==> src/rtl/series_ctrl_pkg.sv <==
// Shared types and constants for the Taylor-series evaluator controller.
package series_ctrl_pkg;

    typedef enum logic [2:0] {
        StIdle = 3'd0,
        StArm  = 3'd1,
        StInit = 3'd2,
        StMulq = 3'd3,
        StMulr = 3'd4,
        StAcc  = 3'd5,
        StDone = 3'd6
    } state_e;

    localparam logic [1:0] MODE_ALT = 2'b00;
    localparam logic [1:0] MODE_ADD = 2'b01;
    localparam logic [1:0] MODE_SUB = 2'b10;

endpackage

==> src/rtl/series_phase_timer.sv <==
// Multiply-phase timer: counts 0..MUL_LAT-1 while enabled and flags the final cycle.
module series_phase_timer #(
    parameter int unsigned MUL_LAT = 1
) (
    input  logic Clk,
    input  logic Rst,
    input  logic clr_i,
    input  logic en_i,
    output logic last_o
);

    localparam int unsigned TW = (MUL_LAT > 1) ? $clog2(MUL_LAT) : 1;

    logic [TW-1:0] cnt_q, cnt_d;

    always_comb begin
        cnt_d = cnt_q;
        if (clr_i) begin
            cnt_d = '0;
        end else if (en_i) begin
            cnt_d = cnt_q + TW'(1);
        end
    end

    always_ff @(posedge Clk or posedge Rst) begin
        if (Rst) begin
            cnt_q <= '0;
        end else begin
            cnt_q <= cnt_d;
        end
    end

    assign last_o = (cnt_q == TW'(MUL_LAT - 1));

endmodule

==> src/rtl/series_eval_ctrl.sv <==
// Sequencer for the iterative Taylor-series datapath: init, x^2 multiply,
// coefficient multiply and accumulate for TERMS terms, with busy/done handshake and abort.
module series_eval_ctrl
    import series_ctrl_pkg::*;
#(
    parameter int unsigned TERMS   = 8,
    parameter int unsigned CNT_W   = 3,
    parameter int unsigned MUL_LAT = 1
) (
    input  logic             Clk,
    input  logic             Rst,
    input  logic             Start,
    input  logic             Abort,
    input  logic [1:0]       Mode,
    output logic             sub,
    output logic             selx,
    output logic             selm,
    output logic             selq,
    output logic             selrom,
    output logic             selt,
    output logic             sela,
    output logic             ldq,
    output logic             ldt,
    output logic             lde,
    output logic             in0,
    output logic             inc,
    output logic [CNT_W-1:0] rom_addr,
    output logic [CNT_W-1:0] term_idx,
    output logic             ready,
    output logic             busy,
    output logic             done
);

    state_e           state_q, state_d;
    logic [CNT_W-1:0] idx_q, idx_d;
    logic [1:0]       mode_q, mode_d;
    logic             in_mul, abort_act, last;

    assign in_mul    = (state_q == StMulq) || (state_q == StMulr);
    assign abort_act = Abort && (state_q != StIdle);

    // Clearing on the last cycle gives every multiply phase a fresh count from zero.
    series_phase_timer #(
        .MUL_LAT (MUL_LAT)
    ) u_timer (
        .Clk    (Clk),
        .Rst    (Rst),
        .clr_i  (!in_mul || last || abort_act),
        .en_i   (in_mul),
        .last_o (last)
    );

    always_comb begin
        state_d = state_q;
        idx_d   = idx_q;
        mode_d  = mode_q;
        sub     = 1'b0;
        selx    = 1'b0;
        selm    = 1'b0;
        selq    = 1'b0;
        selrom  = 1'b0;
        selt    = 1'b0;
        sela    = 1'b0;
        ldq     = 1'b0;
        ldt     = 1'b0;
        lde     = 1'b0;
        in0     = 1'b0;
        inc     = 1'b0;
        ready   = 1'b0;
        busy    = 1'b0;
        done    = 1'b0;

        case (state_q)
            StIdle: begin
                ready = 1'b1;
                if (Start) begin
                    state_d = StArm;
                    mode_d  = Mode;
                end
            end
            StArm: begin
                if (!Start) state_d = StInit;
            end
            StInit: begin
                busy    = 1'b1;
                in0     = 1'b1;
                selx    = 1'b1;
                ldq     = 1'b1;
                lde     = 1'b1;
                ldt     = 1'b1;
                idx_d   = '0;
                state_d = StMulq;
            end
            StMulq: begin
                busy = 1'b1;
                selq = 1'b1;
                selt = 1'b1;
                selm = 1'b1;
                if (last) begin
                    ldt     = 1'b1;
                    state_d = StMulr;
                end
            end
            StMulr: begin
                busy   = 1'b1;
                selrom = 1'b1;
                selt   = 1'b1;
                selm   = 1'b1;
                if (last) begin
                    ldt     = 1'b1;
                    state_d = StAcc;
                end
            end
            StAcc: begin
                busy = 1'b1;
                lde  = 1'b1;
                sela = 1'b1;
                inc  = 1'b1;
                case (mode_q)
                    MODE_ALT: sub = idx_q[0];
                    MODE_SUB: sub = 1'b1;
                    MODE_ADD: sub = 1'b0;
                    default:  sub = 1'b0;
                endcase
                if (idx_q == CNT_W'(TERMS - 1)) begin
                    state_d = StDone;
                end else begin
                    idx_d   = idx_q + CNT_W'(1);
                    state_d = StMulq;
                end
            end
            StDone: begin
                done    = 1'b1;
                state_d = StIdle;
            end
            default: state_d = StIdle;
        endcase

        if (abort_act) begin
            state_d = StIdle;
            idx_d   = '0;
            ldq     = 1'b0;
            ldt     = 1'b0;
            lde     = 1'b0;
            inc     = 1'b0;
            done    = 1'b0;
        end
    end

    always_ff @(posedge Clk or posedge Rst) begin
        if (Rst) begin
            state_q <= StIdle;
            idx_q   <= '0;
            mode_q  <= MODE_ALT;
        end else begin
            state_q <= state_d;
            idx_q   <= idx_d;
            mode_q  <= mode_d;
        end
    end

    assign term_idx = idx_q;
    assign rom_addr = idx_q;

endmodule
==> config.mk <==
export PLATFORM = asap7
export DESIGN_NAME = series_eval_ctrl
export DESIGN_NICKNAME = d
export VERILOG_FILES = /design/src/rtl/series_ctrl_pkg.sv /design/src/rtl/series_phase_timer.sv /design/src/rtl/series_eval_ctrl.sv
export SDC_FILE = /design/constraint.sdc
export NUM_CORES = 1
export LEC_CHECK = 0
export BUFFER_PORTS_ARGS = -buffer_cell BUFx2_ASAP7_75t_R
export CORE_MARGIN = 1
export CORE_UTILIZATION = 41
export CORNER = BC
export CTS_CLUSTER_SIZE = 12
export DETAILED_ROUTE_END_ITERATION = 8
export GPL_TIMING_DRIVEN = 0
export PLACE_DENSITY = 0.67
export SYNTH_ARGS = -nofsm -noshare
export SYNTH_HDL_FRONTEND = slang
export SYNTH_HIERARCHICAL = 1
export SYNTH_MINIMUM_KEEP_SIZE = 0
export SYNTH_SLANG_ARGS = --single-unit
==> constraint.sdc <==
# times in ps, capacitances in fF
create_clock -name Clk -period 370 [get_ports Clk]
set_input_delay 37 -clock Clk [delete_from_list [all_inputs] [get_ports Clk]]
set_output_delay 37 -clock Clk [all_outputs]
set_load 2 [all_outputs]
==> impl_metrics.xml, run 1 <==
<?xml version="1.0" encoding="UTF-8"?>
<metrics>
  <group name="synthesis">
    <metric name="synthesis.area_per_instance" unit="um2">0.119</metric>
    <metric name="ys_warn_count" unit="">33</metric>
    <metric name="synthesis.instances" unit="">93</metric>
    <metric name="synth-seq-area-share" unit="%">30.7</metric>
    <metric name="proportion_of_register_bits_with_asynchronous_set_or_reset_after_synthesis" unit="%">100</metric>
    <metric name="synthFlopType" unit="">DFFASRHQNx1_ASAP7_75t_R</metric>
    <metric name="synth_area_leaders" unit="">DFFASRHQNx1_ASAP7_75t_R (31%), BUFx6f_ASAP7_75t_R (6.6%), AND3x1_ASAP7_75t_R (6.3%)</metric>
    <metric name="flop_and_latch_count_out_of_synthesis" unit="">9</metric>
    <metric name="netlist_area_before_placement" unit="um2">11.1</metric>
    <metric name="yosysTopAreaCellShare" unit="%">30.7</metric>
    <metric name="yosys.cell_types.count" unit="">27</metric>
    <metric name="synthDominantAreaCellType" unit="">DFFASRHQNx1_ASAP7_75t_R</metric>
  </group>
  <group name="grt">
    <metric name="grt_start_max_net_pins" unit="">11</metric>
    <metric name="overflow" unit="">0</metric>
    <metric name="grt_pass1_vias" unit="">851</metric>
    <metric name="grt_use_total" unit="%">5.58</metric>
    <metric name="grt_first_pass_wirelength" unit="um">367</metric>
  </group>
  <group name="clocking">
    <metric name="worst_skew_pair.late_latency" unit="ps">29</metric>
    <metric name="clock_root_buffer_master" unit="">BUFx2_ASAP7_75t_R</metric>
    <metric name="ctsLongestPathBuffers" unit="">2</metric>
    <metric name="htree_levels" unit="">1</metric>
    <metric name="clk_pin_slew" unit="ps">15</metric>
    <metric name="tritoncts" unit="">done</metric>
    <metric name="postCtsSetupBuffers" unit="">0</metric>
    <metric name="cts_hold_buf" unit="">0</metric>
    <metric name="cts_made_buffers" unit="">3</metric>
    <metric name="cts-resized-gates" unit="">0</metric>
    <metric name="numClockSinks" unit="">9</metric>
  </group>
  <group name="power">
    <metric name="design_power_total" unit="W">0.000278</metric>
    <metric name="power_switching" unit="W">0.000118</metric>
    <metric name="cellInternalPower" unit="W">0.000159</metric>
    <metric name="share_seq_of_total_power" unit="%">20.5</metric>
    <metric name="p_comb_share" unit="%">69.5</metric>
    <metric name="power.share.clock" unit="%">10.0</metric>
    <metric name="p_per_area" unit="nW/um2">19000</metric>
    <metric name="sw_share" unit="%">42.6</metric>
    <metric name="leak_pwr" unit="nW">8.72</metric>
    <metric name="power.ir.vdd_worst" unit="mV">6.18</metric>
  </group>
  <group name="setup_path">
    <metric name="critical_path.startpoint_type" unit="">flip-flop</metric>
    <metric name="timing.setup.critical_path_class" unit="">reg2out</metric>
    <metric name="worst_setup_path_end_kind" unit="">output port</metric>
    <metric name="path_cells" unit="">BUFx6f -&gt; OA211x2 -&gt; AO21x1 -&gt; AND2x2 -&gt; BUFx2</metric>
    <metric name="crit_path_max_incr_delay" unit="ps">54</metric>
    <metric name="worstPathArrival" unit="ps">178</metric>
    <metric name="worstPathMaxFanout" unit="">10</metric>
    <metric name="crit_required" unit="ps">333</metric>
    <metric name="critical-path-top-delay-family" unit="">flip-flops</metric>
    <metric name="crit_buf_inv" unit="">2</metric>
    <metric name="critical_path_s_slowest_cell" unit="">DFFASRHQNx1_ASAP7_75t_R</metric>
  </group>
  <group name="sta">
    <metric name="setup-violations-final" unit="">0</metric>
    <metric name="hold_viol_final" unit="">0</metric>
    <metric name="fin_crit" unit="ps">215</metric>
    <metric name="finalClockSkew" unit="ps">2.10</metric>
    <metric name="rsz_0062_raised_after_global_routing" unit="">no</metric>
    <metric name="hold_slack" unit="ps">3.35</metric>
    <metric name="final_period_util" unit="%">58.2</metric>
    <metric name="max-slew-margin-rel" unit="%">83.1</metric>
    <metric name="max_slew.worst_pin.slew" unit="ps">54.1</metric>
    <metric name="slew_viol_final" unit="">0</metric>
    <metric name="max_freq" unit="MHz">4650</metric>
    <metric name="setup-tns-final" unit="ps">0</metric>
  </group>
  <group name="route">
    <metric name="final_antenna_net_count" unit="">0</metric>
    <metric name="detailedRoute.firstPassIterationCount" unit="">2</metric>
    <metric name="via_count_of_the_routed_design" unit="">938</metric>
    <metric name="final_routed_wire_length_divided_by_cell_count" unit="um">1.38</metric>
    <metric name="post-route-drc-count" unit="">0</metric>
    <metric name="avgViaCountPerCell" unit="">5.68</metric>
    <metric name="initialDrtViolationCount" unit="">14</metric>
    <metric name="postRouteWirelength" unit="um">227</metric>
  </group>
  <group name="cells_and_area">
    <metric name="nFillCells" unit="">174</metric>
    <metric name="fin_nets" unit="">136</metric>
    <metric name="share_of_cells_above_drive_strength_1" unit="%">49.6</metric>
    <metric name="area_growth_from_synthesis_to_layout" unit="%">31.2</metric>
    <metric name="antenna-diode-count" unit="">0</metric>
  </group>
  <group name="placement">
    <metric name="gpl.final_weighted_congestion" unit="">0.479</metric>
    <metric name="port_buffers" unit="">25</metric>
    <metric name="dp.final_hpwl" unit="um">182</metric>
  </group>
  <group name="floorplanning">
    <metric name="dieHeight" unit="um">7.21</metric>
    <metric name="placementRows" unit="">18</metric>
    <metric name="die_width" unit="um">7.21</metric>
    <metric name="fp.coreArea" unit="um2">24.9</metric>
    <metric name="initial_utilization" unit="%">44.6</metric>
    <metric name="die-area" unit="um2">51.9</metric>
    <metric name="io_pins" unit="">27</metric>
  </group>
  <group name="hold_path">
    <metric name="worst_hold_path_type" unit="">in2async</metric>
  </group>
  <group name="job">
    <metric name="cap_violations" unit="">0</metric>
  </group>
  <group name="status">
    <metric name="status" unit="">finished clean</metric>
  </group>
</metrics>
[logic make-up (layout without fill, tap and decap cells)]
| family | count (synthesis) | after routing | share of synthesized area [%] |
|---|---|---|---|
| flops | 9 | 9 | 30.7 |
| other cells | 2 | 9 | 0.787 |
| compound gates | 21 | 21 | 20.1 |
| buf+inv | 27 | 56 | 17.5 |
| simple gates | 32 | 32 | 28.0 |
| xor+xnor | 2 | 2 | 3.02 |
[area by class of cell]
class | count | area [um2] | share of cell area (%)
multi-input combinational | 55 | 5.67 | 38.9
tie | 9 | 0.394 | 2.70
timing repair buffer | 25 | 1.82 | 12.5
tap | 36 | 1.05 | 7.20
clock buffer | 4 | 0.292 | 2.00
sequential | 9 | 3.41 | 23.4
buffer | 13 | 1.31 | 9.00
inverter | 14 | 0.627 | 4.30
[worst paths after layout]
path / from / to / slack, ps / cells past startpoint
worst max-delay path: state_q[2]$_DFFE_PP0P_ / ldt / 155 / 5
worst min-delay path: Rst / u_timer/cnt_q$_DFFE_PP0P_ / 3 / 2
worst max register to register: state_q[0]$_DFFE_PP0P_ / state_q[0]$_DFFE_PP0P_ / 183 / 6
worst min register to register: mode_q[0]$_DFFE_PP0P_ / mode_q[0]$_DFFE_PP0P_ / 48 / 2
max in group asynchronous: Rst / rom_addr[0]$_DFFE_PP0P_ / 339 / 2
min in group Clk: Mode[0] / mode_q[0]$_DFFE_PP0P_ / 22 / 2
[cells in the mapped netlist, drive strengths merged (2+ instances only)]
master and instances:
INV 14, BUF 13, DFFASRHQN 9, AND3 8
AO21 6, AND2 5, OA21 5, NAND2 4
NOR2 4, OA211 4, AOI21 3, OR3 3
OR5 3, OR2 2, OR4 2, TIEHI 2
XOR2 2
[per-stage QoR]
step	cells	instance area (um2)	utilization [%]	setup slack, ps
finish	165	14.6	58.5	155
global route	165	14.6	58.5	148
detailed placement	161	14.3	57.3	186
floorplan	100	11.4	-	195
CTS	165	14.6	58.5	154
global placement	161	14.3	57.3	186
[sequential cells by signal (all words and copies together), names as in the netlist]
register / cells
mode_q: 2
rom_addr: 3
state_q: 3
u_timer/cnt_q: 1
[power by group through the flow]
stage | logic (W) | registers, W | clock network (W)
finish | 0.000193 | 0.0000569 | 0.0000279
global route | 0.000201 | 0.0000578 | 0.0000297
CTS | 0.000193 | 0.0000570 | 0.0000282
detailed placement | 0.000193 | 0.0000578 | 0
global placement | 0.000192 | 0.0000577 | 0
floorplan | 0.000156 | 0.0000564 | 0
[cells in the final DEF, fill, tap and decap left out]
cell type	synthesis	final
BUFx2_ASAP7_75t_R	8	37
INVx1_ASAP7_75t_R	13	13
DFFASRHQNx1_ASAP7_75t_R	9	9
TIEHIx1_ASAP7_75t_R	2	9
AND3x1_ASAP7_75t_R	8	8
AO21x1_ASAP7_75t_R	6	6
BUFx6f_ASAP7_75t_R	5	5
OA21x2_ASAP7_75t_R	5	5
AND2x2_ASAP7_75t_R	5	5
NAND2x1_ASAP7_75t_R	4	4
OA211x2_ASAP7_75t_R	4	4
NOR2x1_ASAP7_75t_R	3	3
OR5x1_ASAP7_75t_R	3	3
AOI21x1_ASAP7_75t_R	3	3
OR3x1_ASAP7_75t_R	2	2
OR2x2_ASAP7_75t_R	2	2
INVx2_ASAP7_75t_R	1	1
OA22x2_ASAP7_75t_R	1	1
AO32x1_ASAP7_75t_R	1	1
OR4x1_ASAP7_75t_R	1	1
OR3x4_ASAP7_75t_R	1	1
OAI21x1_ASAP7_75t_R	1	1
NAND3x1_ASAP7_75t_R	1	1
XOR2x2_ASAP7_75t_R	1	1
OR4x2_ASAP7_75t_R	1	1
XOR2x1_ASAP7_75t_R	1	1
NOR2x2_ASAP7_75t_R	1	1
[layer usage]
metal	wire, um	share of wire (%)	up-vias	GRT usage [%]
M4	22	9.7	18	1.97
M7	0	0	-	0
M6	0	0	0	0
M1	-	-	363	-
M3	107	47	70	10.2
M5	11	4.8	0	2.68
M2	85	37	487	12.6
Power figures use the tool's default switching activity.
==> run 2, diff against run 1 <==
- clock period: 370 -> 220 ps (I/O delays scaled with it)
==> run 2 against run 1 <==
  * Die area is the same
  * Non-clock buffer count grew 2
  * Final cell count grew 1.2%
  * Combinational power grew 68%
  * Critical path depth is the same
  * Clock power grew 69%
  * Global-route usage is essentially flat
  * Sequential share of layout area shrank 0.23 points
==> impl_metrics.xml, run 2 (synthesis results as in run 1) <==
<?xml version="1.0" encoding="UTF-8"?>
<metrics>
  <group name="clocking">
    <metric name="cts-resized-gates" unit="">0</metric>
    <metric name="ctsLongestPathBuffers" unit="">2</metric>
    <metric name="worst_skew_pair.late_latency" unit="ps">29</metric>
    <metric name="clock_root_buffer_master" unit="">BUFx2_ASAP7_75t_R</metric>
    <metric name="htree_levels" unit="">1</metric>
    <metric name="numClockSinks" unit="">9</metric>
    <metric name="clk_pin_slew" unit="ps">15</metric>
    <metric name="cts_made_buffers" unit="">3</metric>
    <metric name="tritoncts" unit="">done</metric>
  </group>
  <group name="cells_and_area">
    <metric name="antenna-diode-count" unit="">0</metric>
    <metric name="share_of_cells_above_drive_strength_1" unit="%">50.4</metric>
    <metric name="layout_commonest_cell" unit="">BUFx2_ASAP7_75t_R</metric>
    <metric name="seq_area" unit="um2">3.41</metric>
    <metric name="area_growth_from_synthesis_to_layout" unit="%">32.5</metric>
    <metric name="final_cell_count_no_fill" unit="">167</metric>
    <metric name="fin_nets" unit="">138</metric>
    <metric name="nFillCells" unit="">173</metric>
    <metric name="final_cell_mix" unit="">BUFx2_ASAP7_75t_R (39), INVx1_ASAP7_75t_R (13), DFFASRHQNx1_ASAP7_75t_R (9), TIEHIx1_ASAP7_75t_R (9), AND3x1_ASAP7_75t_R (8)</metric>
    <metric name="multi_input_area" unit="um2">5.67</metric>
  </group>
  <group name="sta">
    <metric name="final_period_util" unit="%">91.0</metric>
    <metric name="slew_viol_final" unit="">0</metric>
    <metric name="max_slew.worst_pin.slew" unit="ps">54.5</metric>
    <metric name="max-slew-margin-rel" unit="%">83.0</metric>
    <metric name="rsz_0062_raised_after_global_routing" unit="">no</metric>
    <metric name="finalWorstSetupSlack" unit="ps">19.9</metric>
    <metric name="hold_slack" unit="ps">7.06</metric>
    <metric name="max_freq" unit="MHz">5000</metric>
    <metric name="hold_viol_final" unit="">0</metric>
    <metric name="fin_crit" unit="ps">200</metric>
    <metric name="setup-violations-final" unit="">0</metric>
    <metric name="finalClockSkew" unit="ps">1.92</metric>
    <metric name="setup-tns-final" unit="ps">0</metric>
  </group>
  <group name="floorplanning">
    <metric name="io_pins" unit="">27</metric>
    <metric name="initial_utilization" unit="%">44.6</metric>
    <metric name="die-area" unit="um2">51.9</metric>
    <metric name="fp.coreArea" unit="um2">24.9</metric>
    <metric name="die_width" unit="um">7.21</metric>
    <metric name="dieHeight" unit="um">7.21</metric>
    <metric name="placementRows" unit="">18</metric>
  </group>
  <group name="hold_path">
    <metric name="min_delay_worst_endpoint" unit="">mode_q[0]$_DFFE_PP0P_</metric>
    <metric name="worst_hold_path_type" unit="">in2reg</metric>
    <metric name="hp-start" unit="">Mode[0]</metric>
    <metric name="hold-path-cell-count" unit="">2</metric>
  </group>
  <group name="setup_path">
    <metric name="worst_setup_path_end_kind" unit="">output port</metric>
    <metric name="timing.rr.end" unit="">state_q[0]$_DFFE_PP0P_</metric>
    <metric name="reg2reg_slack" unit="ps">34</metric>
    <metric name="worstPathArrival" unit="ps">178</metric>
    <metric name="worstPathMaxFanout" unit="">10</metric>
    <metric name="timing.setup.critical_path_class" unit="">reg2out</metric>
    <metric name="crit_required" unit="ps">198</metric>
    <metric name="rr_worst_depth" unit="">6</metric>
    <metric name="critical_path.startpoint_type" unit="">flip-flop</metric>
    <metric name="rr_startpoint" unit="">state_q[0]$_DFFE_PP0P_</metric>
  </group>
  <group name="placement">
    <metric name="port_buffers" unit="">25</metric>
    <metric name="dp.final_hpwl" unit="um">182</metric>
    <metric name="place_inst" unit="">161</metric>
    <metric name="gpl.final_weighted_congestion" unit="">0.479</metric>
    <metric name="detailedPlace.worstSlack" unit="ps">35.6</metric>
  </group>
  <group name="route">
    <metric name="final_routed_wire_length_divided_by_cell_count" unit="um">1.35</metric>
    <metric name="initialDrtViolationCount" unit="">16</metric>
    <metric name="m3_wirelength" unit="um">109</metric>
    <metric name="m2Wirelength" unit="um">84</metric>
    <metric name="final_antenna_net_count" unit="">0</metric>
    <metric name="postRouteWirelength" unit="um">226</metric>
    <metric name="via_count_of_the_routed_design" unit="">926</metric>
    <metric name="detailedRoute.firstPassIterationCount" unit="">3</metric>
    <metric name="post-route-drc-count" unit="">0</metric>
    <metric name="dr_wl_m4" unit="um">22</metric>
    <metric name="avgViaCountPerCell" unit="">5.54</metric>
  </group>
  <group name="grt">
    <metric name="grt_use_m3" unit="%">10.3</metric>
    <metric name="overflow" unit="">0</metric>
    <metric name="grt_start_max_net_pins" unit="">11</metric>
    <metric name="busiest_layer" unit="">M2</metric>
    <metric name="grt_pass1_vias" unit="">857</metric>
    <metric name="grt_use_total" unit="%">5.61</metric>
    <metric name="grtUsagem4" unit="%">1.97</metric>
    <metric name="grt_first_pass_wirelength" unit="um">368</metric>
    <metric name="grt.m2_usage" unit="%">12.6</metric>
  </group>
  <group name="status">
    <metric name="status" unit="">finished clean</metric>
  </group>
  <group name="job">
    <metric name="cap_violations" unit="">0</metric>
  </group>
  <group name="power">
    <metric name="leak_pwr" unit="nW">8.81</metric>
    <metric name="design_power_total" unit="W">0.000467</metric>
    <metric name="p_per_area" unit="nW/um2">31700</metric>
    <metric name="power.ir.vdd_worst" unit="mV">10.4</metric>
  </group>
</metrics>
[run 2: changes by cell type in the layout (fill, tap and decap cells not counted)]
cell               before  now
BUFx2_ASAP7_75t_R      37   39
[run 2: worst max-delay path, stage by stage, from the launching register on]
cell                     delay (ps)
DFFASRHQNx1_ASAP7_75t_R          54
BUFx6f_ASAP7_75t_R               23
OA211x2_ASAP7_75t_R              28
AO21x1_ASAP7_75t_R               16
AND2x2_ASAP7_75t_R               13
BUFx2_ASAP7_75t_R                15
[run 2: where the power goes]
part	total, W	switching, W	internal (W)
combinational	0.000324	0.000157	0.000167
clock	0.0000471	0.0000230	0.0000241
sequential	0.0000956	0.0000182	0.0000774
[run 2: how the worst max path moves through the flow]
stage                           startpoint                     end  slack (ps)  cells after the start
floorplan           state_q[2]$_DFFE_PP0P_  state_q[0]$_DFFE_PP0P_          45                      6
global placement    state_q[0]$_DFFE_PP0P_  state_q[0]$_DFFE_PP0P_          36                      6
detailed placement  state_q[0]$_DFFE_PP0P_  state_q[0]$_DFFE_PP0P_          36                      6
CTS                 state_q[0]$_DFFE_PP0P_                     sub          19                      5
global route        state_q[0]$_DFFE_PP0P_                     sub          13                      5
finish              state_q[2]$_DFFE_PP0P_                     ldt          20                      5
[run 2: through the flow]
| stage | cell area (um2) | utilization, % |
|---|---|---|
| final | 14.7 | 59.1 |
| after global routing | 14.7 | 59.1 |
| after CTS | 14.7 | 58.8 |
| after global placement | 14.3 | 57.3 |
| after floorplan | 11.4 | - |
| after detailed placement | 14.3 | 57.3 |
[run 2: area by class of cell]
class | instances | area share [%]
Tap cell | 36 | 7.13
Buffer | 13 | 8.91
Multi-Input combinational cell | 55 | 38.5
Tie cell | 9 | 2.67
Inverter | 14 | 4.26
Timing Repair Buffer | 27 | 13.4
Sequential cell | 9 | 23.2
Clock buffer | 4 | 1.98
[run 2: routing by layer]
metal | vias to the layer above | part of all wire (%)
M7 | - | 0
M1 | 367 | -
M4 | 16 | 9.7
M6 | 0 | 0
M5 | 0 | 4.0
M2 | 485 | 37
M3 | 58 | 48
[run 2: what timing repair did]
item / 4_1_cts / 5_1_grt
hold endpoints to repair: 1 / 1
setup buffers: 0 / 0
hold buffers: 1 / 1
==> run 3, diff against run 2 <==
- MAX_ROUTING_LAYER: not set -> M5
==> run 3 against run 2 <==
  * Sequential cell count did not move
  * Utilization unchanged
  * Die area did not move
  * First-iteration DRC count decreased by 6.3%
  * Critical path depth is the same
  * Maximum frequency about the same
  * Final cell count stayed put
  * Clock skew is essentially flat
  * Sequential share of layout area did not move
  * Design area is the same
  * Critical endpoint unchanged
  * Largest cell class unchanged
==> impl_metrics.xml, run 3 (synthesis results as in run 1) <==
<?xml version="1.0" encoding="UTF-8"?>
<metrics>
  <group name="placement">
    <metric name="gpl.final_weighted_congestion" unit="">0.515</metric>
    <metric name="port_buffers" unit="">25</metric>
    <metric name="place_inst" unit="">161</metric>
    <metric name="placed_area" unit="um2">14.3</metric>
    <metric name="dp.final_hpwl" unit="um">182</metric>
  </group>
  <group name="clocking">
    <metric name="htree_levels" unit="">1</metric>
    <metric name="ctsLongestPathBuffers" unit="">2</metric>
    <metric name="tritoncts" unit="">done</metric>
    <metric name="cts_hold_buf" unit="">1</metric>
    <metric name="numClockSinks" unit="">9</metric>
    <metric name="cts-resized-gates" unit="">0</metric>
    <metric name="cts_made_buffers" unit="">3</metric>
    <metric name="clk_pin_slew" unit="ps">15</metric>
    <metric name="clock_root_buffer_master" unit="">BUFx2_ASAP7_75t_R</metric>
    <metric name="postCtsSetupBuffers" unit="">0</metric>
    <metric name="worst_skew_pair.late_latency" unit="ps">29</metric>
  </group>
  <group name="floorplanning">
    <metric name="dieHeight" unit="um">7.21</metric>
    <metric name="placementRows" unit="">18</metric>
    <metric name="initial_utilization" unit="%">44.6</metric>
    <metric name="die-area" unit="um2">51.9</metric>
    <metric name="fp.coreArea" unit="um2">24.9</metric>
    <metric name="io_pins" unit="">27</metric>
    <metric name="die_width" unit="um">7.21</metric>
  </group>
  <group name="power">
    <metric name="sw_share" unit="%">42.5</metric>
    <metric name="share_seq_of_total_power" unit="%">20.5</metric>
    <metric name="power.share.clock" unit="%">10.1</metric>
    <metric name="p_comb_share" unit="%">69.4</metric>
    <metric name="power.ir.vdd_worst" unit="mV">10.4</metric>
    <metric name="cellInternalPower" unit="W">0.000269</metric>
    <metric name="leak_pwr" unit="nW">8.81</metric>
    <metric name="power_switching" unit="W">0.000198</metric>
    <metric name="p_per_area" unit="nW/um2">31700</metric>
  </group>
  <group name="cells_and_area">
    <metric name="fin_nets" unit="">138</metric>
    <metric name="area_growth_from_synthesis_to_layout" unit="%">32.5</metric>
    <metric name="layout_cell_area_excl_fill" unit="um2">14.7</metric>
    <metric name="antenna-diode-count" unit="">0</metric>
    <metric name="layout_commonest_cell" unit="">BUFx2_ASAP7_75t_R</metric>
    <metric name="share_of_cells_above_drive_strength_1" unit="%">50.4</metric>
    <metric name="final_cell_mix" unit="">BUFx2_ASAP7_75t_R (39), INVx1_ASAP7_75t_R (13), DFFASRHQNx1_ASAP7_75t_R (9), TIEHIx1_ASAP7_75t_R (9), AND3x1_ASAP7_75t_R (8)</metric>
    <metric name="final_cell_count_no_fill" unit="">167</metric>
  </group>
  <group name="sta">
    <metric name="setup-tns-final" unit="ps">0</metric>
    <metric name="fin_crit" unit="ps">200</metric>
    <metric name="rsz_0062_raised_after_global_routing" unit="">no</metric>
    <metric name="max_slew.worst_pin.slew" unit="ps">54.6</metric>
    <metric name="hold_viol_final" unit="">0</metric>
    <metric name="max-slew-margin-rel" unit="%">83.0</metric>
    <metric name="final_period_util" unit="%">91.0</metric>
    <metric name="max_freq" unit="MHz">5000</metric>
    <metric name="finalClockSkew" unit="ps">1.92</metric>
    <metric name="slew_viol_final" unit="">0</metric>
    <metric name="setup-violations-final" unit="">0</metric>
  </group>
  <group name="grt">
    <metric name="grt_start_max_net_pins" unit="">11</metric>
    <metric name="grt_use_total" unit="%">7.28</metric>
    <metric name="overflow" unit="">0</metric>
    <metric name="grt_pass1_vias" unit="">857</metric>
    <metric name="grt_first_pass_wirelength" unit="um">367</metric>
  </group>
  <group name="route">
    <metric name="post-route-drc-count" unit="">0</metric>
    <metric name="via_count_of_the_routed_design" unit="">927</metric>
    <metric name="initialDrtViolationCount" unit="">15</metric>
    <metric name="avgViaCountPerCell" unit="">5.55</metric>
    <metric name="detailedRoute.firstPassIterationCount" unit="">3</metric>
    <metric name="final_antenna_net_count" unit="">0</metric>
    <metric name="final_routed_wire_length_divided_by_cell_count" unit="um">1.35</metric>
    <metric name="postRouteWirelength" unit="um">226</metric>
  </group>
  <group name="setup_path">
    <metric name="crit_required" unit="ps">198</metric>
    <metric name="timing.setup.critical_path_class" unit="">reg2out</metric>
    <metric name="worstPathArrival" unit="ps">178</metric>
    <metric name="worstPathMaxFanout" unit="">10</metric>
    <metric name="worst_setup_path_end_kind" unit="">output port</metric>
    <metric name="critical_path_s_slowest_cell" unit="">DFFASRHQNx1_ASAP7_75t_R</metric>
    <metric name="critical_path.startpoint_type" unit="">flip-flop</metric>
    <metric name="path_cells" unit="">BUFx6f -&gt; OA211x2 -&gt; AO21x1 -&gt; AND2x2 -&gt; BUFx2</metric>
    <metric name="crit_path_max_incr_delay" unit="ps">54</metric>
  </group>
  <group name="status">
    <metric name="status" unit="">finished clean</metric>
  </group>
  <group name="job">
    <metric name="cap_violations" unit="">0</metric>
  </group>
  <group name="hold_path">
    <metric name="worst_hold_path_type" unit="">in2reg</metric>
  </group>
</metrics>
[run 3: cell counts in the layout (fill, tap and decap cells not counted)]
No cell type changed its count.
[run 3: through the flow]
stage               worst slack [ps]  utilization [%]  power (W)  hold slack, ps
floorplan                       45.1                -   0.000357            7.90
global placement                36.0             57.3   0.000419            20.9
detailed placement              35.6             57.3   0.000422            21.0
CTS                             19.5             58.8   0.000469           0.200
global route                    12.8             59.1   0.000485            6.14
finish                          19.9             59.1   0.000467            7.06
[run 3: power groups by stage]
stage | registers (W) | logic [W] | clock network, W
after floorplan | 0.0000949 | 0.000262 | 0
after global placement | 0.0000970 | 0.000322 | 0
after global routing | 0.0000973 | 0.000338 | 0.0000499
final | 0.0000957 | 0.000324 | 0.0000471
after detailed placement | 0.0000972 | 0.000325 | 0
after CTS | 0.0000959 | 0.000326 | 0.0000475
[run 3: metal layers]
metal	wire (um)	GRT usage, %	vias to the layer above	part of all wire (%)
M7	0	-	-	0
M4	17	1.56	16	7.5
M6	0	-	0	0
M2	89	12.9	490	39
M3	108	10.2	54	48
M5	10	2.85	0	4.4
M1	-	-	367	-
[run 3: worst paths after layout]
path | depth (start not counted) | to | slack (ps) | startpoint
worst max-delay path | 5 | ldt | 20 | state_q[2]$_DFFE_PP0P_
worst min-delay path | 2 | mode_q[0]$_DFFE_PP0P_ | 7 | Mode[0]
worst max register to register | 6 | state_q[0]$_DFFE_PP0P_ | 34 | state_q[0]$_DFFE_PP0P_
worst min register to register | 2 | mode_q[0]$_DFFE_PP0P_ | 48 | mode_q[0]$_DFFE_PP0P_
max in group asynchronous | 4 | rom_addr[0]$_DFFE_PP0P_ | 179 | Rst
min in group asynchronous | 4 | u_timer/cnt_q$_DFFE_PP0P_ | 13 | Rst
[run 3: final cells by class]
cell class / instances / area [um2]
Fill cell: 173 / 10.2
Multi-Input combinational cell: 55 / 5.67
Sequential cell: 9 / 3.41
Timing Repair Buffer: 27 / 1.97
Buffer: 13 / 1.31
Tap cell: 36 / 1.05
Inverter: 14 / 0.627
Tie cell: 9 / 0.394
Clock buffer: 4 / 0.292
[run 3: worst max-delay path: cells and delay by family (launching register included)]
kind	cells	cell delay (ps)
buffers and inverters	2	37
AO/OA/AOI/OAI	2	44
flip-flops	1	54
AND/OR/NAND/NOR	1	13
